This run uses the ASAP7 PDK with modified .lib files. The gates' delay, capacitance and power values were changed, so the results differ from those of the original ASAP7. The other PDK files (.lef, .gds, wire RC) are unchanged.

## src/rtl/ccd_pkg.sv

```systemverilog
// Shared types for the CCD pixel capture path: capture FSM states and the
// FIFO word carrying a pixel with its start/end-of-line markers.
package ccd_pkg;

   localparam int CCD_PIX_PERIOD = 50;
   localparam int CCD_ADC_W      = 16;

   typedef enum logic [1:0] {IDLE, LEAD, ACTIVE, TAIL} cap_state_t;

   typedef struct packed {
      logic [CCD_ADC_W-1:0] data;
      logic                 sol;
      logic                 eol;
   } pix_word_t;

endpackage

```

## src/rtl/ccd_pix_fifo.sv

```systemverilog
// Synchronous FIFO of pix_word_t; a push into a full FIFO succeeds only when
// a pop frees the head slot in the same cycle.
module ccd_pix_fifo
   import ccd_pkg::*;
#(
   parameter int FIFO_DEPTH = 4
) (
   input  logic      clk_100M,
   input  logic      rst_n,
   input  logic      push,
   input  logic      pop,
   input  pix_word_t wr_word,
   output pix_word_t rd_word,
   output logic      full,
   output logic      empty
);

   localparam int AW = $clog2(FIFO_DEPTH);

   pix_word_t       mem_q [FIFO_DEPTH];
   logic [AW:0]     wr_ptr_q, wr_ptr_d, rd_ptr_q, rd_ptr_d;
   logic            do_push, do_pop;

   always_comb begin
      empty    = (wr_ptr_q == rd_ptr_q);
      full     = (wr_ptr_q[AW] != rd_ptr_q[AW]) && (wr_ptr_q[AW-1:0] == rd_ptr_q[AW-1:0]);
      do_pop   = pop && !empty;
      do_push  = push && (!full || do_pop);
      wr_ptr_d = wr_ptr_q + (AW+1)'(do_push);
      rd_ptr_d = rd_ptr_q + (AW+1)'(do_pop);
      rd_word  = mem_q[rd_ptr_q[AW-1:0]];
   end

   always_ff @(posedge clk_100M or negedge rst_n) begin
      if (!rst_n) begin
         wr_ptr_q <= '0;
         rd_ptr_q <= '0;
      end else begin
         wr_ptr_q <= wr_ptr_d;
         rd_ptr_q <= rd_ptr_d;
      end
   end

   always_ff @(posedge clk_100M) begin
      if (do_push) mem_q[wr_ptr_q[AW-1:0]] <= wr_word;
   end

endmodule

```

## src/rtl/ccd_pixel_capture.sv

```systemverilog
// CCD receive path: samples adc_data a fixed delay after each ccd_cp fall and
// streams active pixels with sol/eol. Define CCD_CDS_EN for correlated double sampling.
module ccd_pixel_capture
   import ccd_pkg::*;
#(
   parameter int ADC_W      = 16,
   parameter int DUMMY_LEAD = 32,
   parameter int ACTIVE_PIX = 7500,
   parameter int SAMPLE_DLY = 6,
   parameter int RST_DLY    = 2,
   parameter int FIFO_DEPTH = 4
) (
   input  logic             clk_100M,
   input  logic             rst_n,
   input  logic             ccd_sh,
   input  logic             ccd_rs,
   input  logic             ccd_cp,
   input  logic [ADC_W-1:0] adc_data,
   output logic [ADC_W-1:0] pix_data,
   output logic             pix_valid,
   input  logic             pix_ready,
   output logic             pix_sol,
   output logic             pix_eol,
   output logic             ovf,
   output logic             line_err,
   input  logic             err_clr
);

   localparam int               CNT_W     = $clog2(DUMMY_LEAD + ACTIVE_PIX + 1);
   localparam logic [CNT_W-1:0] LEAD_LAST = CNT_W'(DUMMY_LEAD - 1);
   localparam logic [CNT_W-1:0] ACT_LAST  = CNT_W'(ACTIVE_PIX - 1);
   localparam cap_state_t       START_ST  = (DUMMY_LEAD == 0) ? ACTIVE : LEAD;

   cap_state_t       state_q, state_d;
   logic             sh_q, sh_prev_q, cp_q, cp_prev_q;
   logic             sh_rise, cp_fall, strobe;
   logic [5:0]       smp_cnt_q, smp_cnt_d;
   logic             smp_busy_q, smp_busy_d;
   logic [CNT_W-1:0] cnt_q, cnt_d;
   logic             push_req, sol_req, eol_req, restart_err;
   logic             ovf_q, ovf_d, line_err_q, line_err_d;
   logic             vld_p0_q;
   logic [ADC_W-1:0] samp_p0_q;
   logic             sol_p0_q, eol_p0_q;
   pix_word_t        fifo_wr, fifo_rd;
   logic             fifo_push, fifo_full, fifo_empty, pop;

   always_comb begin
      sh_rise    = sh_q && !sh_prev_q;
      cp_fall    = cp_prev_q && !cp_q;
      smp_cnt_d  = smp_cnt_q;
      smp_busy_d = smp_busy_q;
      strobe     = 1'b0;
      // A new cp fall always reloads, abandoning any sample still pending.
      if (cp_fall) begin
         if (SAMPLE_DLY == 0) begin
            strobe     = 1'b1;
            smp_busy_d = 1'b0;
         end else begin
            smp_cnt_d  = 6'(SAMPLE_DLY);
            smp_busy_d = 1'b1;
         end
      end else if (smp_busy_q) begin
         smp_cnt_d = smp_cnt_q - 6'd1;
         if (smp_cnt_q == 6'd1) begin
            strobe     = 1'b1;
            smp_busy_d = 1'b0;
         end
      end
   end

   always_comb begin
      state_d     = state_q;
      cnt_d       = cnt_q;
      push_req    = 1'b0;
      sol_req     = 1'b0;
      eol_req     = 1'b0;
      restart_err = 1'b0;
      if (sh_rise) begin
         restart_err = (state_q == ACTIVE);
         state_d     = START_ST;
         cnt_d       = '0;
      end else if (strobe) begin
         case (state_q)
            LEAD: begin
               if (cnt_q == LEAD_LAST) begin
                  state_d = ACTIVE;
                  cnt_d   = '0;
               end else begin
                  cnt_d = cnt_q + CNT_W'(1);
               end
            end
            ACTIVE: begin
               push_req = 1'b1;
               sol_req  = (cnt_q == '0);
               eol_req  = (cnt_q == ACT_LAST);
               if (eol_req) state_d = TAIL;
               else         cnt_d   = cnt_q + CNT_W'(1);
            end
            default: ;
         endcase
      end
   end

   always_comb begin
      pop        = !fifo_empty && pix_ready;
      ovf_d      = err_clr ? 1'b0 : ovf_q;
      line_err_d = err_clr ? 1'b0 : line_err_q;
      if (fifo_push && fifo_full && !pop) ovf_d = 1'b1;
      if (restart_err) line_err_d = 1'b1;
   end

   always_ff @(posedge clk_100M or negedge rst_n) begin
      if (!rst_n) begin
         sh_q       <= 1'b0;
         sh_prev_q  <= 1'b0;
         cp_q       <= 1'b0;
         cp_prev_q  <= 1'b0;
         smp_cnt_q  <= '0;
         smp_busy_q <= 1'b0;
         state_q    <= IDLE;
         cnt_q      <= '0;
         ovf_q      <= 1'b0;
         line_err_q <= 1'b0;
         vld_p0_q   <= 1'b0;
      end else begin
         sh_q       <= ccd_sh;
         sh_prev_q  <= sh_q;
         cp_q       <= ccd_cp;
         cp_prev_q  <= cp_q;
         smp_cnt_q  <= smp_cnt_d;
         smp_busy_q <= smp_busy_d;
         state_q    <= state_d;
         cnt_q      <= cnt_d;
         ovf_q      <= ovf_d;
         line_err_q <= line_err_d;
         vld_p0_q   <= push_req;
      end
   end

   // p0: signal sample taken on the strobe
   always_ff @(posedge clk_100M) begin
      if (push_req) begin
         samp_p0_q <= adc_data;
         sol_p0_q  <= sol_req;
         eol_p0_q  <= eol_req;
      end
   end

`ifdef CCD_CDS_EN
   logic             rs_q, rs_prev_q, rs_fall, rs_strobe;
   logic [5:0]       rst_cnt_q, rst_cnt_d;
   logic             rst_busy_q, rst_busy_d;
   logic [ADC_W-1:0] rst_lvl_q;
   logic             vld_p1_q;
   logic [ADC_W-1:0] pix_p1_q;
   logic             sol_p1_q, eol_p1_q;

   function automatic logic [ADC_W-1:0] sat_sub(input logic [ADC_W-1:0] lvl,
                                               input logic [ADC_W-1:0] sig);
      logic signed [ADC_W:0] diff;
      diff = $signed({1'b0, lvl}) - $signed({1'b0, sig});
      return diff[ADC_W] ? '0 : diff[ADC_W-1:0];
   endfunction

   always_comb begin
      rs_fall    = rs_prev_q && !rs_q;
      rst_cnt_d  = rst_cnt_q;
      rst_busy_d = rst_busy_q;
      rs_strobe  = 1'b0;
      if (rs_fall) begin
         if (RST_DLY == 0) begin
            rs_strobe  = 1'b1;
            rst_busy_d = 1'b0;
         end else begin
            rst_cnt_d  = 6'(RST_DLY);
            rst_busy_d = 1'b1;
         end
      end else if (rst_busy_q) begin
         rst_cnt_d = rst_cnt_q - 6'd1;
         if (rst_cnt_q == 6'd1) begin
            rs_strobe  = 1'b1;
            rst_busy_d = 1'b0;
         end
      end
   end

   always_ff @(posedge clk_100M or negedge rst_n) begin
      if (!rst_n) begin
         rs_q       <= 1'b0;
         rs_prev_q  <= 1'b0;
         rst_cnt_q  <= '0;
         rst_busy_q <= 1'b0;
         vld_p1_q   <= 1'b0;
      end else begin
         rs_q       <= ccd_rs;
         rs_prev_q  <= rs_q;
         rst_cnt_q  <= rst_cnt_d;
         rst_busy_q <= rst_busy_d;
         vld_p1_q   <= vld_p0_q;
      end
   end

   // p1: reset level minus signal, clipped at zero
   always_ff @(posedge clk_100M) begin
      if (rs_strobe) rst_lvl_q <= adc_data;
      if (vld_p0_q) begin
         pix_p1_q <= sat_sub(rst_lvl_q, samp_p0_q);
         sol_p1_q <= sol_p0_q;
         eol_p1_q <= eol_p0_q;
      end
   end

   assign fifo_push = vld_p1_q;
   assign fifo_wr   = '{data: CCD_ADC_W'(pix_p1_q), sol: sol_p1_q, eol: eol_p1_q};
`else
   logic unused_ok;
   assign unused_ok = &{1'b0, ccd_rs, 6'(RST_DLY)};
   assign fifo_push = vld_p0_q;
   assign fifo_wr   = '{data: CCD_ADC_W'(samp_p0_q), sol: sol_p0_q, eol: eol_p0_q};
`endif

   ccd_pix_fifo #(.FIFO_DEPTH(FIFO_DEPTH)) u_fifo (
      .clk_100M (clk_100M),
      .rst_n    (rst_n),
      .push     (fifo_push),
      .pop      (pop),
      .wr_word  (fifo_wr),
      .rd_word  (fifo_rd),
      .full     (fifo_full),
      .empty    (fifo_empty)
   );

   assign pix_valid = !fifo_empty;
   assign pix_data  = fifo_empty ? '0 : ADC_W'(fifo_rd.data);
   assign pix_sol   = !fifo_empty && fifo_rd.sol;
   assign pix_eol   = !fifo_empty && fifo_rd.eol;
   assign ovf       = ovf_q;
   assign line_err  = line_err_q;

endmodule
```

## config.mk

```make
export PLATFORM = asap7
export DESIGN_NAME = ccd_pixel_capture
export DESIGN_NICKNAME = d
export VERILOG_FILES = /design/src/rtl/ccd_pkg.sv /design/src/rtl/ccd_pix_fifo.sv /design/src/rtl/ccd_pixel_capture.sv
export SDC_FILE = /design/constraint.sdc
export NUM_CORES = 1
export LEC_CHECK = 0
export BC_NLDM_LIB_FILES = /design/modified/asap7sc7p5t_AO_RVT_FF_nldm_211120.lib /design/modified/asap7sc7p5t_INVBUF_RVT_FF_nldm_220122.lib /design/modified/asap7sc7p5t_OA_RVT_FF_nldm_211120.lib /design/modified/asap7sc7p5t_SIMPLE_RVT_FF_nldm_211120.lib /design/modified/asap7sc7p5t_SEQ_RVT_FF_nldm_220123.lib
export BUFFER_PORTS_ARGS = -buffer_cell BUFx2_ASAP7_75t_R
export CORE_AREA = 1 1 20.2 10.9
export CORNER = BC
export CTS_CLUSTER_SIZE = 24
export DETAILED_ROUTE_END_ITERATION = 10
export DIE_AREA = 0 0 21.2 11.9
export PLACE_DENSITY = 0.67
export SYNTH_ARGS = -nofsm -noshare
export SYNTH_HDL_FRONTEND = slang
export SYNTH_SLANG_ARGS = --single-unit
```

## constraint.sdc

```tcl
# times in ps, capacitances in fF
create_clock -name clk_100M -period 240 [get_ports clk_100M]
set_input_delay 72 -clock clk_100M [delete_from_list [all_inputs] [get_ports clk_100M]]
set_output_delay 72 -clock clk_100M [all_outputs]
set_load 5 [all_outputs]
```

## asap7_excerpts/config.mk

```make
# From asap7/config.mk (excerpt)
# The design's config.mk overrides what is set with ?=.
export DONT_USE_CELLS          = *x1p*_ASAP7* *xp*_ASAP7*
export DONT_USE_CELLS          += SDF* ICG*
export PLACE_DENSITY ?= 0.60
export MIN_ROUTING_LAYER       ?= M2
export MIN_CLK_ROUTING_LAYER   ?= M4
export MAX_ROUTING_LAYER       ?= M7
```

## asap7_excerpts/tech.lef

```lef
# From asap7/lef/asap7_tech_1x_201209.lef (excerpt)
LAYER M2
  TYPE ROUTING ;
  DIRECTION HORIZONTAL ;
  WIDTH 0.018 ;
  PITCH 0.045 0.036 ;
END M2
LAYER M3
  TYPE ROUTING ;
  DIRECTION VERTICAL ;
  PITCH 0.036 ;
  WIDTH 0.018 ;
END M3
LAYER M4
  TYPE ROUTING ;
  DIRECTION HORIZONTAL ;
  PITCH 0.048 ;
  WIDTH 0.024 ;
END M4
LAYER M5
  TYPE ROUTING ;
  DIRECTION VERTICAL ;
  PITCH 0.048 ;
  WIDTH 0.024 ;
END M5
LAYER M6
  TYPE ROUTING ;
  DIRECTION HORIZONTAL ;
  PITCH 0.064 ;
  WIDTH 0.032 ;
END M6
LAYER M7
  TYPE ROUTING ;
  DIRECTION VERTICAL ;
  PITCH 0.064 ;
  WIDTH 0.032 ;
  TYPE ROUTING ;
  DIRECTION VERTICAL ;
END M7
# From asap7/lef/asap7sc7p5t_28_R_1x_220121a.lef (excerpt)
SITE asap7sc7p5t
  CLASS CORE ;
  SIZE 0.054 BY 0.270 ;
END asap7sc7p5t
```

## asap7_excerpts/setRC.tcl

```tcl
# From asap7/setRC.tcl (excerpt)
# Resistance in kohm and capacitance in fF, per um of wire. Final timing uses extracted values instead.
set_layer_rc -layer M2 -resistance 4.62311E-02 -capacitance 1.84542E-01
set_layer_rc -layer M3 -resistance 3.63251E-02 -capacitance 1.53955E-01
set_layer_rc -layer M4 -resistance 2.03083E-02 -capacitance 1.89434E-01
set_layer_rc -layer M5 -resistance 1.93005E-02 -capacitance 1.71593E-01
set_layer_rc -layer M6 -resistance 1.18619E-02 -capacitance 1.76146E-01
set_layer_rc -layer M7 -resistance 1.25311E-02 -capacitance 1.47030E-01
set_wire_rc -signal -resistance 3.23151E-02 -capacitance 1.73323E-01
set_wire_rc -clock -resistance 5.13971E-02 -capacitance 1.44549E-01
```

## asap7_excerpts/modified/cells.lib

```liberty
/* Modified .lib (not the original ASAP7 values) */
/* Excerpt of the modified library that the flow read. Cells: for some kinds of gate, the type with
   the most instances after synthesis of the first run. It also covers part of the worst setup path
   after synthesis of the first run. Delay tables are given for some arcs of that path, cut to the
   rows and columns near its slews and loads. Of an arc's conditions, only those that set its delay
   on the path are kept. The other tables are samples, cut to their first index points. All files
   have the units and conditions of the first. Other cells, attributes and tables are omitted. */
/* /design/modified/asap7sc7p5t_AO_RVT_FF_nldm_211120.lib (modified) */
library (asap7sc7p5t_AO_RVT_FF_nldm_211120) {
  delay_model : table_lookup;
  capacitive_load_unit (1,ff);
  leakage_power_unit : "1pW";
  time_unit : "1ps";
  voltage_unit : "1V";
  nom_voltage : 0.77;
  lu_table_template (delay_template_7x7_x1) {
    variable_1 : input_net_transition;
    variable_2 : total_output_net_capacitance;
  }
  power_lut_template (power_template_7x7_x1) {
    variable_1 : input_transition_time;
    variable_2 : total_output_net_capacitance;
  }
  cell (AO21x2_ASAP7_75t_R) {
    area : 0.10206;
    pin (Y) {
      direction : output;
      function : "(A1 * A2) + (B)";
      max_capacitance : 92.16;
      timing () {
        related_pin : "B";
        timing_sense : positive_unate;
        timing_type : combinational;
        when : "(!A1 * !A2)";
        cell_rise (delay_template_7x7_x1) {
          index_1 ("10, 20");
          index_2 ("1.44, 2.88");
          values ( \
            "11.8589, 13.8091", \
            "14.242, 16.182" \
          );
        }
      }
    }
    pin (A1) {
      direction : input;
      capacitance : 0.64442;
    }
    pin (A2) {
      direction : input;
      capacitance : 0.66098;
    }
    pin (B) {
      direction : input;
      capacitance : 0.661243;
    }
  }
  cell (AOI21x1_ASAP7_75t_R) {
    area : 0.11664;
    leakage_power () {
      value : 61.4024;
    }
    pin (Y) {
      direction : output;
      function : "(!A1 * !B) + (!A2 * !B)";
      max_capacitance : 23.04;
      internal_power () {
        related_pin : "B";
        when : "(!A1 * !A2)";
        rise_power (power_template_7x7_x1) {
          index_1 ("5, 10");
          index_2 ("0.36, 0.72");
          values ( \
            "0.354032, 0.359244", \
            "0.348074, 0.350966" \
          );
        }
      }
    }
    pin (A1) {
      direction : input;
      capacitance : 1.28938;
    }
    pin (A2) {
      direction : input;
      capacitance : 1.13336;
    }
    pin (B) {
      direction : input;
      capacitance : 1.29128;
    }
  }
}
/* /design/modified/asap7sc7p5t_INVBUF_RVT_FF_nldm_220122.lib (modified) */
library (asap7sc7p5t_INVBUF_RVT_FF_nldm_211120) {
  lu_table_template (delay_template_7x7_x1) {
    variable_1 : input_net_transition;
    variable_2 : total_output_net_capacitance;
  }
  cell (BUFx2_ASAP7_75t_R) {
    area : 0.0729;
    leakage_power () {
      value : 56.5361;
    }
    pin (Y) {
      direction : output;
      function : "A";
      max_capacitance : 92.16;
      timing () {
        related_pin : "A";
        timing_sense : positive_unate;
        timing_type : combinational;
        cell_rise (delay_template_7x7_x1) {
          index_1 ("5, 10, 20");
          index_2 ("1.44, 2.88, 5.76");
          values ( \
            "9.75308, 11.5108, 14.6276", \
            "10.925, 12.6782, 15.797", \
            "13.0019, 14.7442, 17.855" \
          );
        }
      }
    }
    pin (A) {
      direction : input;
      capacitance : 0.502027;
    }
  }
  cell (INVx1_ASAP7_75t_R) {
    area : 0.04374;
    leakage_power () {
      value : 31.6377;
    }
    pin (Y) {
      direction : output;
      function : "!A";
      max_capacitance : 46.08;
      timing () {
        related_pin : "A";
        timing_sense : negative_unate;
        timing_type : combinational;
        cell_rise (delay_template_7x7_x1) {
          index_1 ("5, 10, 20");
          index_2 ("0.72, 1.44, 2.88");
          values ( \
            "6.58952, 9.09509, 14.0014", \
            "8.46473, 11.2287, 16.1129", \
            "11.1185, 14.7899, 20.5751" \
          );
        }
      }
    }
    pin (A) {
      direction : input;
      capacitance : 0.608507;
    }
  }
}
/* /design/modified/asap7sc7p5t_OA_RVT_FF_nldm_211120.lib (modified) */
library (asap7sc7p5t_OA_RVT_FF_nldm_211120) {
  lu_table_template (delay_template_7x7_x1) {
    variable_1 : input_net_transition;
    variable_2 : total_output_net_capacitance;
  }
  cell (OA21x2_ASAP7_75t_R) {
    area : 0.10206;
    leakage_power () {
      value : 111.289;
    }
    pin (Y) {
      direction : output;
      function : "(A1 * B) + (A2 * B)";
      max_capacitance : 92.16;
      timing () {
        related_pin : "A1";
        timing_sense : positive_unate;
        timing_type : combinational;
        cell_rise (delay_template_7x7_x1) {
          index_1 ("5, 10, 20");
          index_2 ("1.44, 2.88");
          values ( \
            "13.8865, 16.1333", \
            "15.184, 17.4314", \
            "17.6718, 19.896" \
          );
        }
      }
    }
    pin (A1) {
      direction : input;
      capacitance : 0.624541;
    }
    pin (A2) {
      direction : input;
      capacitance : 0.654975;
    }
    pin (B) {
      direction : input;
      capacitance : 0.642684;
    }
  }
}
/* /design/modified/asap7sc7p5t_SIMPLE_RVT_FF_nldm_211120.lib (modified) */
library (asap7sc7p5t_SIMPLE_RVT_FF_nldm_250407) {
  lu_table_template (delay_template_7x7) {
    variable_1 : input_net_transition;
    variable_2 : total_output_net_capacitance;
  }
  power_lut_template (power_template_7x7) {
    variable_1 : input_transition_time;
    variable_2 : total_output_net_capacitance;
  }
  cell (AND2x2_ASAP7_75t_R) {
    area : 0.08748;
    cell_leakage_power : 91.3895;
    leakage_power () {
      value : 91.3895;
    }
    pin (Y) {
      direction : output;
      function : "(A * B)";
      max_capacitance : 92.16;
      internal_power () {
        related_pin : "B";
        rise_power (power_template_7x7) {
          index_1 ("5, 10");
          index_2 ("1.44, 2.88");
          values ( \
            "0.623672, 0.644499", \
            "0.614241, 0.632446" \
          );
        }
      }
    }
    pin (A) {
      direction : input;
      capacitance : 0.458077;
    }
    pin (B) {
      direction : input;
      capacitance : 0.467379;
    }
  }
  cell (AND5x1_ASAP7_75t_R) {
    area : 0.11664;
    pin (Y) {
      direction : output;
      function : "(A * B * C * D * E)";
      max_capacitance : 368.64;
      timing () {
        related_pin : "C";
        timing_sense : positive_unate;
        timing_type : combinational;
        cell_rise (delay_template_7x7) {
          index_1 ("10, 20");
          index_2 ("5.76, 11.52");
          values ( \
            "56.1716, 77.0276", \
            "58.2168, 79.0631" \
          );
        }
      }
    }
    pin (A) {
      direction : input;
      capacitance : 0.458283;
    }
    pin (B) {
      direction : input;
      capacitance : 0.422042;
    }
    pin (C) {
      direction : input;
      capacitance : 0.420897;
    }
    pin (D) {
      direction : input;
      capacitance : 0.420636;
    }
    pin (E) {
      direction : input;
      capacitance : 0.453928;
    }
  }
  cell (NAND2x1_ASAP7_75t_R) {
    area : 0.08748;
    cell_leakage_power : 60.6089;
    leakage_power () {
      value : 60.6089;
    }
    pin (Y) {
      direction : output;
      function : "(!A) + (!B)";
      max_capacitance : 46.08;
      timing () {
        related_pin : "A";
        timing_sense : negative_unate;
        timing_type : combinational;
        cell_rise (delay_template_7x7) {
          index_1 ("5, 10, 20");
          index_2 ("0.72, 1.44, 2.88");
          values ( \
            "6.5917, 8.29362, 11.6019", \
            "7.98488, 9.69697, 13.0278", \
            "10.4502, 12.4873, 15.9494" \
          );
        }
      }
    }
    pin (A) {
      direction : input;
      capacitance : 1.14372;
    }
    pin (B) {
      direction : input;
      capacitance : 1.14538;
    }
  }
  cell (NOR2x1_ASAP7_75t_R) {
    area : 0.08748;
    cell_leakage_power : 25.2301;
    leakage_power () {
      value : 25.2301;
    }
    pin (Y) {
      direction : output;
      function : "(!A * !B)";
      max_capacitance : 46.08;
    }
    pin (A) {
      direction : input;
      capacitance : 1.22017;
    }
    pin (B) {
      direction : input;
      capacitance : 1.23669;
    }
  }
  cell (NOR3x1_ASAP7_75t_R) {
    area : 0.16038;
    pin (Y) {
      direction : output;
      function : "(!A * !B * !C)";
      max_capacitance : 46.08;
      timing () {
        related_pin : "C";
        timing_sense : negative_unate;
        timing_type : combinational;
        cell_rise (delay_template_7x7) {
          index_1 ("20, 40, 80");
          index_2 ("1.44, 2.88");
          values ( \
            "10.8085, 14.0162", \
            "12.5777, 16.1404", \
            "14.6926, 18.9557" \
          );
        }
      }
    }
    pin (A) {
      direction : input;
      capacitance : 1.60746;
    }
    pin (B) {
      direction : input;
      capacitance : 1.56407;
    }
    pin (C) {
      direction : input;
      capacitance : 1.52006;
    }
  }
  cell (OR4x1_ASAP7_75t_R) {
    area : 0.10206;
    cell_leakage_power : 71.7046;
    leakage_power () {
      value : 71.7046;
    }
    pin (Y) {
      direction : output;
      function : "(A) + (B) + (C) + (D)";
      max_capacitance : 46.08;
    }
    pin (A) {
      direction : input;
      capacitance : 0.591237;
    }
    pin (B) {
      direction : input;
      capacitance : 0.552281;
    }
    pin (C) {
      direction : input;
      capacitance : 0.551101;
    }
    pin (D) {
      direction : input;
      capacitance : 0.567399;
    }
  }
  cell (OR5x1_ASAP7_75t_R) {
    area : 0.11664;
    pin (Y) {
      direction : output;
      function : "(A) + (B) + (C) + (D) + (E)";
      max_capacitance : 46.08;
      timing () {
        related_pin : "D";
        timing_sense : positive_unate;
        timing_type : combinational;
        cell_fall (delay_template_7x7) {
          index_1 ("20, 40, 80");
          index_2 ("0.72, 1.44, 2.88");
          values ( \
            "30.2419, 33.1007, 37.7276", \
            "32.7529, 35.6377, 40.2901", \
            "36.1876, 39.1618, 43.9869" \
          );
        }
      }
      timing () {
        related_pin : "E";
        timing_sense : positive_unate;
        timing_type : combinational;
        cell_fall (delay_template_7x7) {
          index_1 ("10, 20, 40");
          index_2 ("1.44, 2.88, 5.76, 11.52");
          values ( \
            "31.96, 36.6062, 44.2513, 57.5105", \
            "33.2712, 37.911, 45.5446, 58.8044", \
            "35.4245, 40.069, 47.7311, 60.9979" \
          );
        }
      }
    }
    pin (A) {
      direction : input;
      capacitance : 0.510606;
    }
    pin (B) {
      direction : input;
      capacitance : 0.47023;
    }
    pin (C) {
      direction : input;
      capacitance : 0.468427;
    }
    pin (D) {
      direction : input;
      capacitance : 0.468792;
    }
    pin (E) {
      direction : input;
      capacitance : 0.505484;
    }
  }
  cell (TIEHIx1_ASAP7_75t_R) {
    area : 0.04374;
    cell_leakage_power : 0.951331;
    leakage_power () {
      value : 0.951331;
    }
    pin (H) {
      direction : output;
      function : "1";
    }
  }
  cell (XNOR2x2_ASAP7_75t_R) {
    area : 0.16038;
    cell_leakage_power : 128.123;
    leakage_power () {
      value : 128.123;
    }
    pin (Y) {
      direction : output;
      function : "(A * B) + (!A * !B)";
      max_capacitance : 92.16;
      timing () {
        related_pin : "A";
        timing_sense : non_unate;
        timing_type : combinational;
        cell_rise (delay_template_7x7) {
          index_1 ("5, 10, 20");
          index_2 ("1.44, 2.88");
          values ( \
            "18.0397, 20.0123", \
            "19.0449, 21.0222", \
            "20.8042, 22.779" \
          );
        }
      }
    }
    pin (A) {
      direction : input;
      capacitance : 1.17964;
    }
    pin (B) {
      direction : input;
      capacitance : 1.10563;
    }
  }
}
/* /design/modified/asap7sc7p5t_SEQ_RVT_FF_nldm_220123.lib (modified) */
library (asap7sc7p5t_SEQ_RVT_FF_nldm_220123) {
  lu_table_template (delay_template_7x7) {
    variable_1 : input_net_transition;
    variable_2 : total_output_net_capacitance;
  }
  power_lut_template (passive_power_template_7x1) {
    variable_1 : input_transition_time;
  }
  cell (DFFASRHQNx1_ASAP7_75t_R) {
    area : 0.37908;
    pin (QN) {
      direction : output;
      function : "IQN";
      max_capacitance : 46.08;
      timing () {
        related_pin : "CLK";
        timing_sense : non_unate;
        timing_type : rising_edge;
        cell_fall (delay_template_7x7) {
          index_1 ("5, 10");
          index_2 ("2.88, 5.76, 11.52");
          values ( \
            "50.4971, 60.9011, 77.6798", \
            "52.1581, 62.5589, 79.3369" \
          );
        }
      }
    }
    pin (CLK) {
      direction : input;
      capacitance : 0.56353;
    }
    pin (D) {
      direction : input;
      capacitance : 0.69824;
    }
    pin (RESETN) {
      direction : input;
      capacitance : 0.899258;
    }
    pin (SETN) {
      direction : input;
      capacitance : 1.3042;
    }
    ff (IQN,IQNN) {
      clear : "!SETN";
      clocked_on : "CLK";
      next_state : "!D";
      preset : "!RESETN";
    }
  }
  cell (DFFHQNx1_ASAP7_75t_R) {
    area : 0.2916;
    leakage_power () {
      value : 116.037;
    }
    pin (QN) {
      direction : output;
      function : "IQN";
      max_capacitance : 46.08;
    }
    pin (CLK) {
      direction : input;
      capacitance : 0.584651;
      internal_power () {
        when : "(!D * !QN)";
        fall_power (passive_power_template_7x1) {
          index_1 ("5, 10");
          values ( \
            "0.554753, 0.550275" \
          );
        }
      }
    }
    pin (D) {
      direction : input;
      capacitance : 0.695912;
    }
    ff (IQN,IQNN) {
      clocked_on : "CLK";
      next_state : "!D";
    }
  }
}
```

The following results are with the modified .lib, not the original.
## After elaboration in Yosys (flattened, before gate mapping)

Memory sizes are Yosys's and may differ from the RTL's.
Index checks and enable logic that the tools add are counted.

| cells by class | value |
|---|---|
| $add $sub $neg | 4 |
| equality and inequality tests | 11 |
| muxes and demuxes | 28 |
| bitwise logic cells | 2 |
| reductions and logical operators | 25 |

Operator list:

| cell | count |
|---|---|
| 13-bit two-way mux | 4 |
| 13-bit one-hot mux with 2 select lines | 1 |
| 16-bit two-way mux | 1 |
| 1-bit two-way mux | 15 |
| 13-bit by 1-bit adder with 13-bit output, second input constant | 1 |
| 13-bit == test, second input constant | 1 |
| 13-bit by 5-bit == test with 1-bit output, second input constant | 1 |
| 13-bit zero test | 1 |
| 6-bit two-way mux | 2 |
| 1-bit logical AND | 10 |
| 2-bit two-way mux | 4 |
| 2-bit nonzero test | 4 |
| 3-bit by 1-bit adder with 3-bit output | 2 |
| 6-bit by 1-bit == test with 1-bit output, second input constant | 1 |
| 3-bit inequality test, second input constant | 2 |
| 6-bit by 1-bit subtractor with 6-bit output, second input constant | 1 |
| 1-bit zero test | 5 |
| 2-bit one-hot mux with 2 select lines | 1 |
| 4-bit AND reduction | 1 |
| 3-bit == test | 1 |
| 3-bit by 2-bit inequality test with 1-bit output, second input constant | 1 |
| 3-bit AND reduction | 1 |
| 3-bit nonzero test | 1 |
| 3-bit OR reduction | 1 |
| 6 further kinds | 7 |

| word-level totals | value |
|---|---|
| flip-flop bits (word level) | 53 |
| RAM bits | 72 |
| output and inout bits | 21 |
| memories | 1 |

Memories:

| name | depth | bits a word | read ports | clocked after memory_dff | wr ports | line | text |
|---|---|---|---|---|---|---|---|
| u_fifo.mem_q | 4 | 18 | 1 | 0 | 1 | ccd_pix_fifo.sv:20 | `pix_word_t mem_q [FIFO_DEPTH];` |

## Logic depth before layout (Yosys ltp)

Gate-level depths: netlist of the first run.

| logic depth | value |
|---|---|
| word-level depth | 8 |
| gate-level depth with buffers | 9 |
| depth with buffers taken out | 5 |

## By module

Synthesis of the first run repeated with hierarchy kept, for this count alone.

| unflattened totals | value |
|---|---|
| cell total of the unflattened synthesis | 722 |
| area, all modules | 90.615 um^2 |

Modules (own cells, without submodules):

| module | instances | cells each | area an instance (um^2) |
|---|---|---|---|
| ccd_pix_fifo | 1 | 454 | 54.310 |
| ccd_pixel_capture | 1 | 268 | 36.304 |

## Worst setup path before layout of the first run

No wires, ideal clock.

| timing path | value |
|---|---|
| path type | reg2reg |
| start | register cnt_q[4] |
| end | register cnt_q[11] |
| setup time | 15.8 ps |
| arrival | 201.5 ps |
| required time | 224.2 ps |
| slack | 22.7 ps |
| cell stages (with the launch flop) | 6 |
| cells stage by stage | DFFASRHQNx1 -> OR5x1 -> OR5x1 -> NOR3x1 -> AND5x1 -> AO21x2 |

| on the way | value |
|---|---|
| word-level cells in the longest chain between the ends | 5 |
| elaborated cells between the ends (all ways) | 10 |
| classes of those cells | add/sub (1); eq/ne (3); mux (5); reduce/logical (1) |

Ends and longest elaborated chain:

| item | line | text |
|---|---|---|
| from (decl) | ccd_pixel_capture.sv:39 | `logic [CNT_W-1:0] cnt_q, cnt_d;` |
| from (signal assigned) | ccd_pixel_capture.sv:134 | `cnt_q <= cnt_d;` |
| 13-bit by 1-bit adder with 13-bit output or 13-bit by 5-bit == test with 1-bit output (tied branches) | ccd_pixel_capture.sv:90, ccd_pixel_capture.sv:98, ccd_pixel_capture.sv:86 |  |
| 13-bit two-way mux (on tied branches) | ccd_pixel_capture.sv:97, ccd_pixel_capture.sv:86 |  |
| 13-bit one-hot mux with 2 select lines | ccd_pixel_capture.sv:84 | `case (state_q)` |
| 13-bit two-way mux | ccd_pixel_capture.sv:83 | `end else if (strobe) begin` |
| 13-bit two-way mux | ccd_pixel_capture.sv:79 | `if (sh_rise) begin` |

Several ways; a longest one is shown, not always the timed one. The select of a mux whose other input is x is not followed.
A chain may end at the register's enable or synchronous reset.

## Worst setup path after layout of the first run

| timing path | value |
|---|---|
| start | register u_fifo.rd_ptr_q[0] |
| end | output port pix_data[3] |

| on the way | value |
|---|---|
| word-level cells in the longest chain between the ends | 2 |
| elaborated cells between the ends (all ways) | 3 |
| classes of those cells | eq/ne (1); mux (1); memory (1) |

Ends and longest elaborated chain:

| item | line | text |
|---|---|---|
| from (decl) | ccd_pix_fifo.sv:21 | `logic [AW:0] wr_ptr_q, wr_ptr_d, rd_ptr_q, rd_ptr_d;` |
| from (signal assigned) | ccd_pix_fifo.sv:40 | `rd_ptr_q <= rd_ptr_d;` |
| memory 4 x 18 bit or 3-bit == test (tied branches) | n/a |  |
| 16-bit two-way mux (*) | ccd_pixel_capture.sv:235 | `assign pix_data = fifo_empty ? '0 : ADC_W'(fifo_rd.data);` |
| to (decl) | ccd_pixel_capture.sv:19 | `output logic [ADC_W-1:0] pix_data,` |

Every way passes the cells marked *; elsewhere a longest branch is shown, timed or not.

## Cells and area after synthesis of the first run, for the excerpt's cell types

Instances and area:

| cell | count | total area (um^2) |
|---|---|---|
| DFFHQNx1 | 90 | 26.244 |
| AND2x2 | 81 | 7.086 |
| AOI21x1 | 77 | 8.981 |
| NAND2x1 | 69 | 6.036 |
| INVx1 | 63 | 2.756 |
| BUFx2 | 51 | 3.718 |
| OA21x2 | 43 | 4.389 |
| DFFASRHQNx1 | 35 | 13.268 |
| OR4x1 | 12 | 1.225 |
| NOR2x1 | 9 | 0.787 |
| XNOR2x2 | 8 | 1.283 |
| AND5x1 | 6 | 0.700 |
| OR5x1 | 6 | 0.700 |
| NOR3x1 | 3 | 0.481 |
| AO21x2 | 2 | 0.204 |
| TIEHIx1 | 1 | 0.044 |
| types not in the excerpt (16) | 107 | 12.480 |
| total | 663 | 90.381 |

## Slew, load and delay along the worst setup path after synthesis of the first run

No wires, ideal clock.

| start of the path | value |
|---|---|
| path type | reg2reg |
| launch clock arrival | 0.0 ps |

Arcs:

| cell | pins | transitions | input slew (ps) | load (fF) | cell delay (ps) |
|---|---|---|---|---|---|
| DFFASRHQNx1 | CLK -> QN | rise -> fall | 0.0 | 4.44 | 54.5 |
| OR5x1 | D -> Y | fall -> fall | 37.0 | 2.79 | 39.6 |
| OR5x1 | E -> Y | fall -> fall | 20.3 | 4.24 | 41.6 |
| NOR3x1 | C -> Y | fall -> rise | 26.4 | 2.50 | 13.8 |
| AND5x1 | C -> Y | rise -> rise | 20.0 | 0.65 | 39.7 |
| AO21x2 | B -> Y | rise -> rise | 16.1 | 0.70 | 12.3 |

| end of the path | value |
|---|---|
| arrival | 201.5 ps |
| required time | 224.2 ps |
| slack | 22.7 ps |

The following results are with the modified .lib, not the original.
==> results of run 1 <==
[cell type report]
class	instances	area (um2)
fill	920	82.44
multi-input combinational	415	43.62
sequential	125	39.51
timing repair buffer	86	8.821
clock buffer	19	3.528
inverter	64	2.814
tap	72	2.100
clock inverter	13	1.968
tie	35	1.531
[worst paths after layout]
kind / slack (ps) / cells after the start / startpoint / to
worst min-delay path: 23 / 1 / ccd_cp / cp_q
worst max-delay path: -22 / 7 / u_fifo.rd_ptr_q[0] / pix_data[3]
max in group asynchronous: 172 / 1 / rst_n / ovf
worst min register to register: 36 / 1 / sol_p0_q / u_fifo.mem_q[0][1]
worst max register to register: 14 / 5 / smp_cnt_q[0] / cnt_q[7]
min in group asynchronous: 32 / 1 / rst_n / smp_cnt_q[1]
[critical path, stage by stage, from the launching register on]
cell and delay (ps):
DFFASRHQNx1 47, BUFx6f 12, XNOR2x2 22, NAND2x1 6, OR2x2 17, BUFx6f 12
OA21x2 16, BUFx6f 10
[metal layers]
metal | up-vias | part of all wire | GRT usage
M1 | 2343 | - | -
M2 | 3400 | 0.47 | 0.2504
M3 | 372 | 0.41 | 0.1525
M4 | 34 | 0.11 | 0.03317
M5 | 0 | 0.015 | 0.01554
M6 | 0 | 0 | 0
M7 | - | 0 | 0
[sequential cells by signal, summed over array words and instances, names as in the netlist]
name             flops
sh_q                 1
smp_busy_q           1
samp_p0_q           16
eol_p0_q             1
cp_prev_q            1
state_q              2
sh_prev_q            1
fifo_push            1
u_fifo.wr_ptr_q      3
u_fifo.rd_ptr_q      3
cnt_q               13
sol_p0_q             1
u_fifo.mem_q        72
smp_cnt_q            6
ovf                  1
line_err             1
cp_q                 1
[timing repair]
action	4_1_cts	5_1_grt
pin swaps	3	0
endpoints found under the setup margin	19	19
setup buffers	1	1
gates cloned	1	0
gates resized for setup	55	2
[synth_stat cells]
master       instances
DFFHQNx1            90
AND2x2              81
AOI21x1             77
NAND2x1             69
INVx1               63
BUFx2               51
OA21x2              43
OA211x2             40
DFFASRHQNx1         35
OR4x1               12
AND3x1              11
OR3x1               10
NOR2x1               9
XNOR2x2              8
AO21x1               7
AND4x1               6
AND5x1               6
BUFx3                6
OR5x1                6
AO31x2               5
XOR2x2               5
AO32x1               4
NAND3x1              3
NOR3x1               3
OR2x2                3
AO21x2               2
OA31x2               2
OAI22x1              2
BUFx6f               1
INVx2                1
OAI21x1              1
TIEHIx1              1
[cells by family after synthesis]
kind of cell,Yosys count,synth area share
DFF,125,0.4372
AOI/OAI and AO/OA,183,0.2360
other,1,0.0004839
buffers and inverters,122,0.07969
and+or+nand+nor,219,0.2236
xor gates and xnor gates,13,0.02307
[metrics by stage]
stage	hold slack, ps	cells
after detailed placement	37.62	794
after floorplan	36.58	697
after global routing	19.55	829
after CTS	21.34	828
after global placement	37.33	794
final	23.46	829
[power by group]
part / leakage, nW / switching, W / internal, W
Sequential: 12.1 / 0.0000314 / 0.000591
Combinational: 40.9 / 0.000526 / 0.000565
Clock: 3.19 / 0.000384 / 0.000335
==> results_dict.tcl, run 1 <==
set metrics [dict create \
    initial_utilization 0.4851 \
    slew_violations 0 \
    syn_area_per_cell_um2 0.1363 \
    dp_hpwl_um 1290 \
    crit_fanout 8 \
    numCtsBuffers 17 \
    fin_area_um2 103.9 \
    fp.dieW_um 21.20 \
    drive_above_1_share 0.4069 \
    synth.largest_area_cell "DFFHQNx1" \
    fin_crit_ps 261.7 \
    row_count 36 \
    ant_nets 0 \
    ctsRootBufferMaster "BUFx4" \
    worst_slack_ps -21.74 \
    tns_ps -373.9 \
    critPathRequiredTime_ps 168 \
    cts_tree "done" \
    portBuffers 42 \
    syn_area_um2 90.38 \
    violations "negative setup slack" \
    boundaryPins 44 \
    ys.warnings.count 1 \
    clock-sinks 125 \
    ctsHoldBuffers 0 \
    core_um2 186.3 \
    final_common_cell "DFFHQNx1" \
    wl_m4_um 204 \
    die_h_um 11.90 \
    skew_ps 3.193 \
    cts_buffer_depth 2 \
    htreeDepth 4 \
    wl_m2_um 857 \
    drt_iter0_drc 153 \
    startpoint_type "flip-flop" \
    hold_class "in -> reg" \
    power_per_cell_area_nw_per_um2 23420 \
    die_area_um2 252.3 \
    nNetsFinal 767 \
    vias_per_cell 7.417 \
    synthCells 663 \
    synth_cell_types 32 \
    end_kind "primary output" \
    synth_area_leaders "DFFHQNx1, DFFASRHQNx1, AOI21x1" \
    ir_drop_mv 8.641 \
    grt_pass1_vias 5588 \
    total_power_w 0.002433 \
    n_antenna_cell 0 \
    relSlewSlack 0.6442 \
    wl_m3_um 748 \
    yosys.area.top_type_share 0.2904 \
    fmax_mhz 3821 \
    area_growth_pct 14.95 \
    ys_ff_latch 125 \
    finalSetupViolations 19 \
    wl_per_cell_um 2.218 \
    hold_viol 0 \
    grt_max_degree 36 \
    routabilityCongestion 0.5783 \
    path_clk_slew_ps 10 \
    layout_common_cells "DFFHQNx1, AND2x2, AOI21x1, NAND2x1, INVx1" \
    fin_crit_sh 1.091 \
    wirelength_um 1839 \
    vias 6149 \
    track_usage 0.09195 \
    grt_overflow 0 \
    place_ws_ps 8.217 \
    clk_latency_ps 44 \
    grt_pass1_wl_um 2887 \
    drt-pass1-iter-count 4 \
    cp.arrival_ps 190 \
    rsz0062_at_grt "true" \
    fin_util 0.5576 \
    crit_type "reg -> out" \
    drv_cap 0 \
    p_leak_nw 56.22 \
    drc 0 \
    synth_seq_area_share 0.4372 \
    outcome "complete, but fails checks" \
    tightest_slew_ps 113.9 \
    placed_area_um2 96.75 \
]
(Power assumes the default switching activity.)
==> run 2: changes to the inputs <==
--- a/config.mk
+++ b/config.mk
@@ -13,6 +13,7 @@
 export DETAILED_ROUTE_END_ITERATION = 10
 export DIE_AREA = 0 0 21.2 11.9
 export PLACE_DENSITY = 0.67
+export SETUP_SLACK_MARGIN = 30.0
 export SYNTH_ARGS = -nofsm -noshare
 export SYNTH_HDL_FRONTEND = slang
 export SYNTH_SLANG_ARGS = --single-unit
The following results are with the modified .lib, not the original.
==> run 2 against run 1 <==
The run still ends with negative setup slack unresolved. Cell count grew 1.6%. Largest cell class unchanged. Maximum frequency grew 2.1%. Flip-flop and latch count is the same. Sequential share of layout area shrank 0.86 points. Wire length grew 2.6%. Via count grew 0.65%. Global-route usage is essentially flat. Setup slack gained 5.4 ps. Count of clock-buffer cells in the layout shrank 1. First-iteration DRC count grew 10%.
==> results_dict.tcl, run 2 (synthesized netlist as in run 1, its figures left out) <==
set metrics [dict create \
    clock-sinks 125 \
    cts_buffer_depth 2 \
    grt_max_degree 36 \
    drt_iter0_drc 169 \
    drt-pass1-iter-count 3 \
    fin_crit_sh 1.068 \
    row_count 36 \
    drive_above_1_share 0.4234 \
    vias_per_cell 7.350 \
    ant_nets 0 \
    grt_overflow 0 \
    crit_chain "BUFx3 > BUFx3 > OA211x2 > OA21x2 > BUFx6f" \
    cp_common_cell "BUFx3" \
    ctsRootBufferMaster "BUFx4" \
    skew_ps 3.129 \
    violations "negative setup slack" \
    layout_common_cells "DFFHQNx1, AND2x2, AOI21x1, NAND2x1, INVx1" \
    power_per_cell_area_nw_per_um2 23820 \
    htreeDepth 4 \
    startpoint_type "flip-flop" \
    vias 6189 \
    path_clk_slew_ps 10 \
    total_power_w 0.002532 \
    die_area_um2 252.3 \
    hold_viol 0 \
    numCtsBuffers 17 \
    ctsHoldBuffers 0 \
    initial_utilization 0.4851 \
    fin_crit_ps 256.3 \
    fin_util 0.5705 \
    critPathRequiredTime_ps 168 \
    n_antenna_cell 0 \
    grt_pass1_vias 5548 \
    routabilityCongestion 0.5965 \
    p_leak_nw 58.00 \
    worst_slack_ps -16.29 \
    tightest_slew_ps 128.1 \
    end_kind "primary output" \
    track_usage 0.09205 \
    relSlewSlack 0.5998 \
    final_common_cell "DFFHQNx1" \
    drc 0 \
    slew_violations 0 \
    place_ws_ps 9.447 \
    cts_tree "done" \
    wl_per_cell_um 2.240 \
    rsz0062_at_grt "true" \
    finalSetupViolations 19 \
    area_growth_pct 17.62 \
    portBuffers 42 \
    wirelength_um 1886 \
    drv_cap 0 \
    boundaryPins 44 \
    largest_reg_flops 72 \
    cp.arrival_ps 184 \
    fmax_mhz 3902 \
    fp.dieW_um 21.20 \
    grt_pass1_wl_um 2873 \
    clk_latency_ps 44 \
    crit_type "reg -> out" \
    slowest_stage "DFFASRHQNx1" \
    ir_drop_mv 7.530 \
    nNetsFinal 780 \
    hold_class "in -> reg" \
    outcome "complete, but fails checks" \
    dp_hpwl_um 1265 \
    crit_fanout 18 \
    max_stage_delay_ps 49 \
    core_um2 186.3 \
    die_h_um 11.90 \
]
## run 2: worst max-delay path: cells and delay by family (launching register included)
| family | cells | cell delay [ps] |
|---|---|---|
| DFF | 1 | 49 |
| buffers and inverters | 3 | 40 |
| AOI/OAI and AO/OA | 2 | 46 |
## run 2: stage by stage
step	instances	area (um2)	TNS [ps]	hold WS (ps)
6_report	842	106.3	-262.7	22.93
5_1_grt	842	106.3	-396.3	18.68
4_1_cts	833	105.2	-277.2	20.13
3_5_place_dp	789	96.32	0	37.40
3_3_place_gp	789	96.32	0	37.36
2_1_floorplan	697	92.17	0	36.58
## run 2: final cells by class
cell class | count | area [um2]
Fill cell | 918 | 80.03
Multi-Input combinational cell | 415 | 44.06
Sequential cell | 125 | 39.51
Timing Repair Buffer | 99 | 10.69
Clock buffer | 18 | 3.543
Inverter | 64 | 2.858
Tap cell | 72 | 2.100
Clock inverter | 14 | 2.012
Tie cell | 35 | 1.531
## run 2: path summary, 6_finish.rpt
path                                     from            endpoint  slack, ps  cells after the start
max                        u_fifo.rd_ptr_q[0]         pix_data[4]        -16                      5
min                                    ccd_cp                cp_q         23                      1
max reg2reg                u_fifo.rd_ptr_q[2]  u_fifo.mem_q[2][6]         15                      6
min reg2reg                          sol_p0_q  u_fifo.mem_q[0][1]         37                      1
max in group asynchronous               rst_n          state_q[0]        167                      1
min in group asynchronous               rst_n        smp_cnt_q[5]         31                      1
## run 2: layer usage
layer	routed length, um	track usage	up-vias
M5	27	0.01521	0
M3	751	0.1486	357
M6	0	0	0
M1	-	-	2369
M7	0	0	-
M2	870	0.2569	3434
M4	237	0.03164	29
## run 2: power breakdown
group / internal [W] / total, W / switching [W]
Sequential: 0.000591 / 0.000625 / 0.0000337
Combinational: 0.000630 / 0.00118 / 0.000552
Clock: 0.000339 / 0.000726 / 0.000387
## run 2: timing repair
| action | CTS | global route |
|---|---|---|
| setup endpoints to repair | 60 | 97 |
| endpoints found under the hold margin | 0 | 0 |
| setup buffers | 10 | 6 |
| cloned | 2 | 3 |
| pin swaps | 8 | 6 |
| resized for setup | 74 | 6 |
==> run 3: changes to the inputs <==
--- a/config.mk
+++ b/config.mk
@@ -12,7 +12,7 @@
 export CTS_CLUSTER_SIZE = 24
 export DETAILED_ROUTE_END_ITERATION = 10
 export DIE_AREA = 0 0 21.2 11.9
-export PLACE_DENSITY = 0.67
+export PLACE_DENSITY = 0.69
 export SETUP_SLACK_MARGIN = 30.0
 export SYNTH_ARGS = -nofsm -noshare
 export SYNTH_HDL_FRONTEND = slang
The following results are with the modified .lib, not the original.
==> run 3 against run 2 <==
The run still ends with negative setup slack unresolved. Clock skew grew 0.18 ps. Register-to-register slack better by 3 ps. Setup slack worse by 1.7 ps. Power down 0.64%. Global-route usage increased by 0.15 points. Critical path type unchanged. Critical endpoint is now pix_data[2]. Largest cell class unchanged. Highest routed layer unchanged.
==> results_dict.tcl, run 3 (synthesized netlist as in run 1, its figures left out) <==
set metrics [dict create \
    outcome "complete, but fails checks" \
    track_usage 0.09351 \
    fin_crit_ps 257.9 \
    endpoint "pix_data[2]" \
    end_kind "primary output" \
    rrSetupSlack_ps 18 \
    switching_share 0.3809 \
    hold_viol 0 \
    final_common_cell "DFFHQNx1" \
    dp_hpwl_um 1280 \
    grt_max_degree 36 \
    vias 6241 \
    die_area_um2 252.3 \
    layout_common_cells "DFFHQNx1, AND2x2, AOI21x1, NAND2x1, INVx1" \
    htreeDepth 4 \
    drive_above_1_share 0.4368 \
    cp.arrival_ps 186 \
    max_stage_delay_ps 50 \
    setup.worst_path.start "u_fifo.rd_ptr_q[1]" \
    critPathRequiredTime_ps 168 \
    finalSetupViolations 19 \
    crit_type "reg -> out" \
    switchingPower_w 0.0009583 \
    grt_pass1_wl_um 2928 \
    crit_chain "XNOR2x2 > NAND2x1 > OR2x6 > BUFx12f > OA21x2 > BUFx6f" \
    rsz0062_at_grt "true" \
    fin_crit_sh 1.075 \
    wl_per_cell_um 2.253 \
    cts_tree "done" \
    nNetsFinal 793 \
    pwr-share-clk 0.271 \
    drc 0 \
    row_count 36 \
    wl_m4_um 246 \
    holdPathStages 1 \
    ir_drop_mv 6.958 \
    slowest_stage "DFFASRHQNx1" \
    clk_latency_ps 44 \
    drt-pass1-iter-count 4 \
    cts_buffer_depth 2 \
    largest_reg_flops 72 \
    highest_layer "M5" \
    slew_violations 0 \
    routabilityCongestion 0.5655 \
    fill_cells 877 \
    boundaryPins 44 \
    area_growth_pct 18.52 \
    reg2reg_from "u_fifo.rd_ptr_q[2]" \
    p_leak_nw 59.07 \
    fp.dieW_um 21.20 \
    portBuffers 42 \
    grt_pass1_vias 5741 \
    drv_cap 0 \
    placed_area_um2 96.11 \
    hold_ws_ps 23.37 \
    initial_utilization 0.4851 \
    r2r_end "u_fifo.mem_q[3][7]" \
    grt_overflow 0 \
    n_antenna_cell 0 \
    wl_m2_um 848 \
    hold_class "in -> reg" \
    skew_ps 3.307 \
    wl_m3_um 806 \
    ctsRootBufferMaster "BUFx4" \
    die_h_um 11.90 \
    relSlewSlack 0.6344 \
    pwr-share-comb 0.481 \
    ant_nets 0 \
    clock-sinks 125 \
    multiInputGateArea_um2 44.59 \
    tightest_slew_ps 117.0 \
    r2r_cells 6 \
    power_per_cell_area_nw_per_um2 23490 \
    crit_fanout 6 \
    numCtsBuffers 17 \
    wirelength_um 1926 \
    fmax_mhz 3877 \
    worst_slack_ps -17.95 \
    fin_area_um2 107.1 \
    core_um2 186.3 \
    internal_power_w 0.001558 \
    violations "negative setup slack" \
    startpoint_type "flip-flop" \
    vias_per_cell 7.299 \
    pwr-share-seq 0.248 \
    drt_iter0_drc 131 \
    path_clk_slew_ps 10 \
    seq_area_um2 39.51 \
]
[run 3: cell count changes in the layout (fill, tap and decap cells not counted), moves of 2 or more]
cell | before | now
AND5x2 | 2 | 4
INVx5 | 5 | 3
INVx6 | 0 | 2
AND5x1 | 4 | 2
CKINVDCx6p67 | 2 | 0
BUFx3 | 43 | 56
INVx2 | 4 | 8
BUFx4f | 1 | 5
[run 3: final cells by class]
| cell class | count | share of cell area |
|---|---|---|
| well taps | 72 | 0.01960 |
| tie cells | 35 | 0.01429 |
| repair buffers | 112 | 0.1111 |
| flip-flops and latches | 125 | 0.3689 |
| inverters | 64 | 0.02668 |
| clock buffers | 19 | 0.03307 |
| multi-input cells | 415 | 0.4162 |
| clock inverters | 13 | 0.01021 |
[run 3: layer usage]
metal  up-vias  global-route usage
M3         404              0.1627
M6           0                   0
M5           0             0.01385
M1        2395                   -
M7           -                   0
M4          36             0.03760
M2        3406              0.2440
[run 3: per-stage QoR]
step	total power, W	setup TNS, ps	instances	setup WS (ps)	utilization
after floorplan	0.001455	0	697	27.52	-
after global placement	0.001601	0	788	12.68	0.5158
after detailed placement	0.001610	0	788	11.21	0.5158
after CTS	0.002462	-278.8	835	-17.22	0.5592
after global routing	0.002586	-408.5	855	-23.96	0.5749
final	0.002516	-304.9	855	-17.95	0.5749
[run 3: worst min-delay path by stage]
stage               startpoint                  to  slack, ps
floorplan             sol_p0_q  u_fifo.mem_q[0][1]         37
global placement      sol_p0_q  u_fifo.mem_q[0][1]         37
detailed placement    sol_p0_q  u_fifo.mem_q[0][1]         38
CTS                     ccd_cp                cp_q         23
global route            ccd_cp                cp_q         21
finish                  ccd_sh                sh_q         23
[run 3: critical path: cells and delay by family, from the launching register on]
| family | cells | cell delay, ps |
|---|---|---|
| compound gates | 1 | 15 |
| xor+xnor | 1 | 26 |
| simple gates | 2 | 25 |
| buf+inv | 2 | 21 |
| flops | 1 | 50 |
[run 3: power by group through the flow]
stage / combinational (W) / sequential [W] / clock [W]
2_1_floorplan: 0.000814 / 0.000641 / 0
3_3_place_gp: 0.000958 / 0.000643 / 0
3_5_place_dp: 0.000965 / 0.000645 / 0
4_1_cts: 0.00115 / 0.000628 / 0.000683
5_1_grt: 0.00125 / 0.000626 / 0.000709
6_report: 0.00121 / 0.000625 / 0.000682
[run 3: timing repair]
item | CTS | global route
setup endpoints to repair | 72 | 107
pin swaps | 8 | 15
resized for setup | 69 | 19
hold buffers | 0 | 0
gates cloned | 3 | 3
setup buffers | 12 | 17
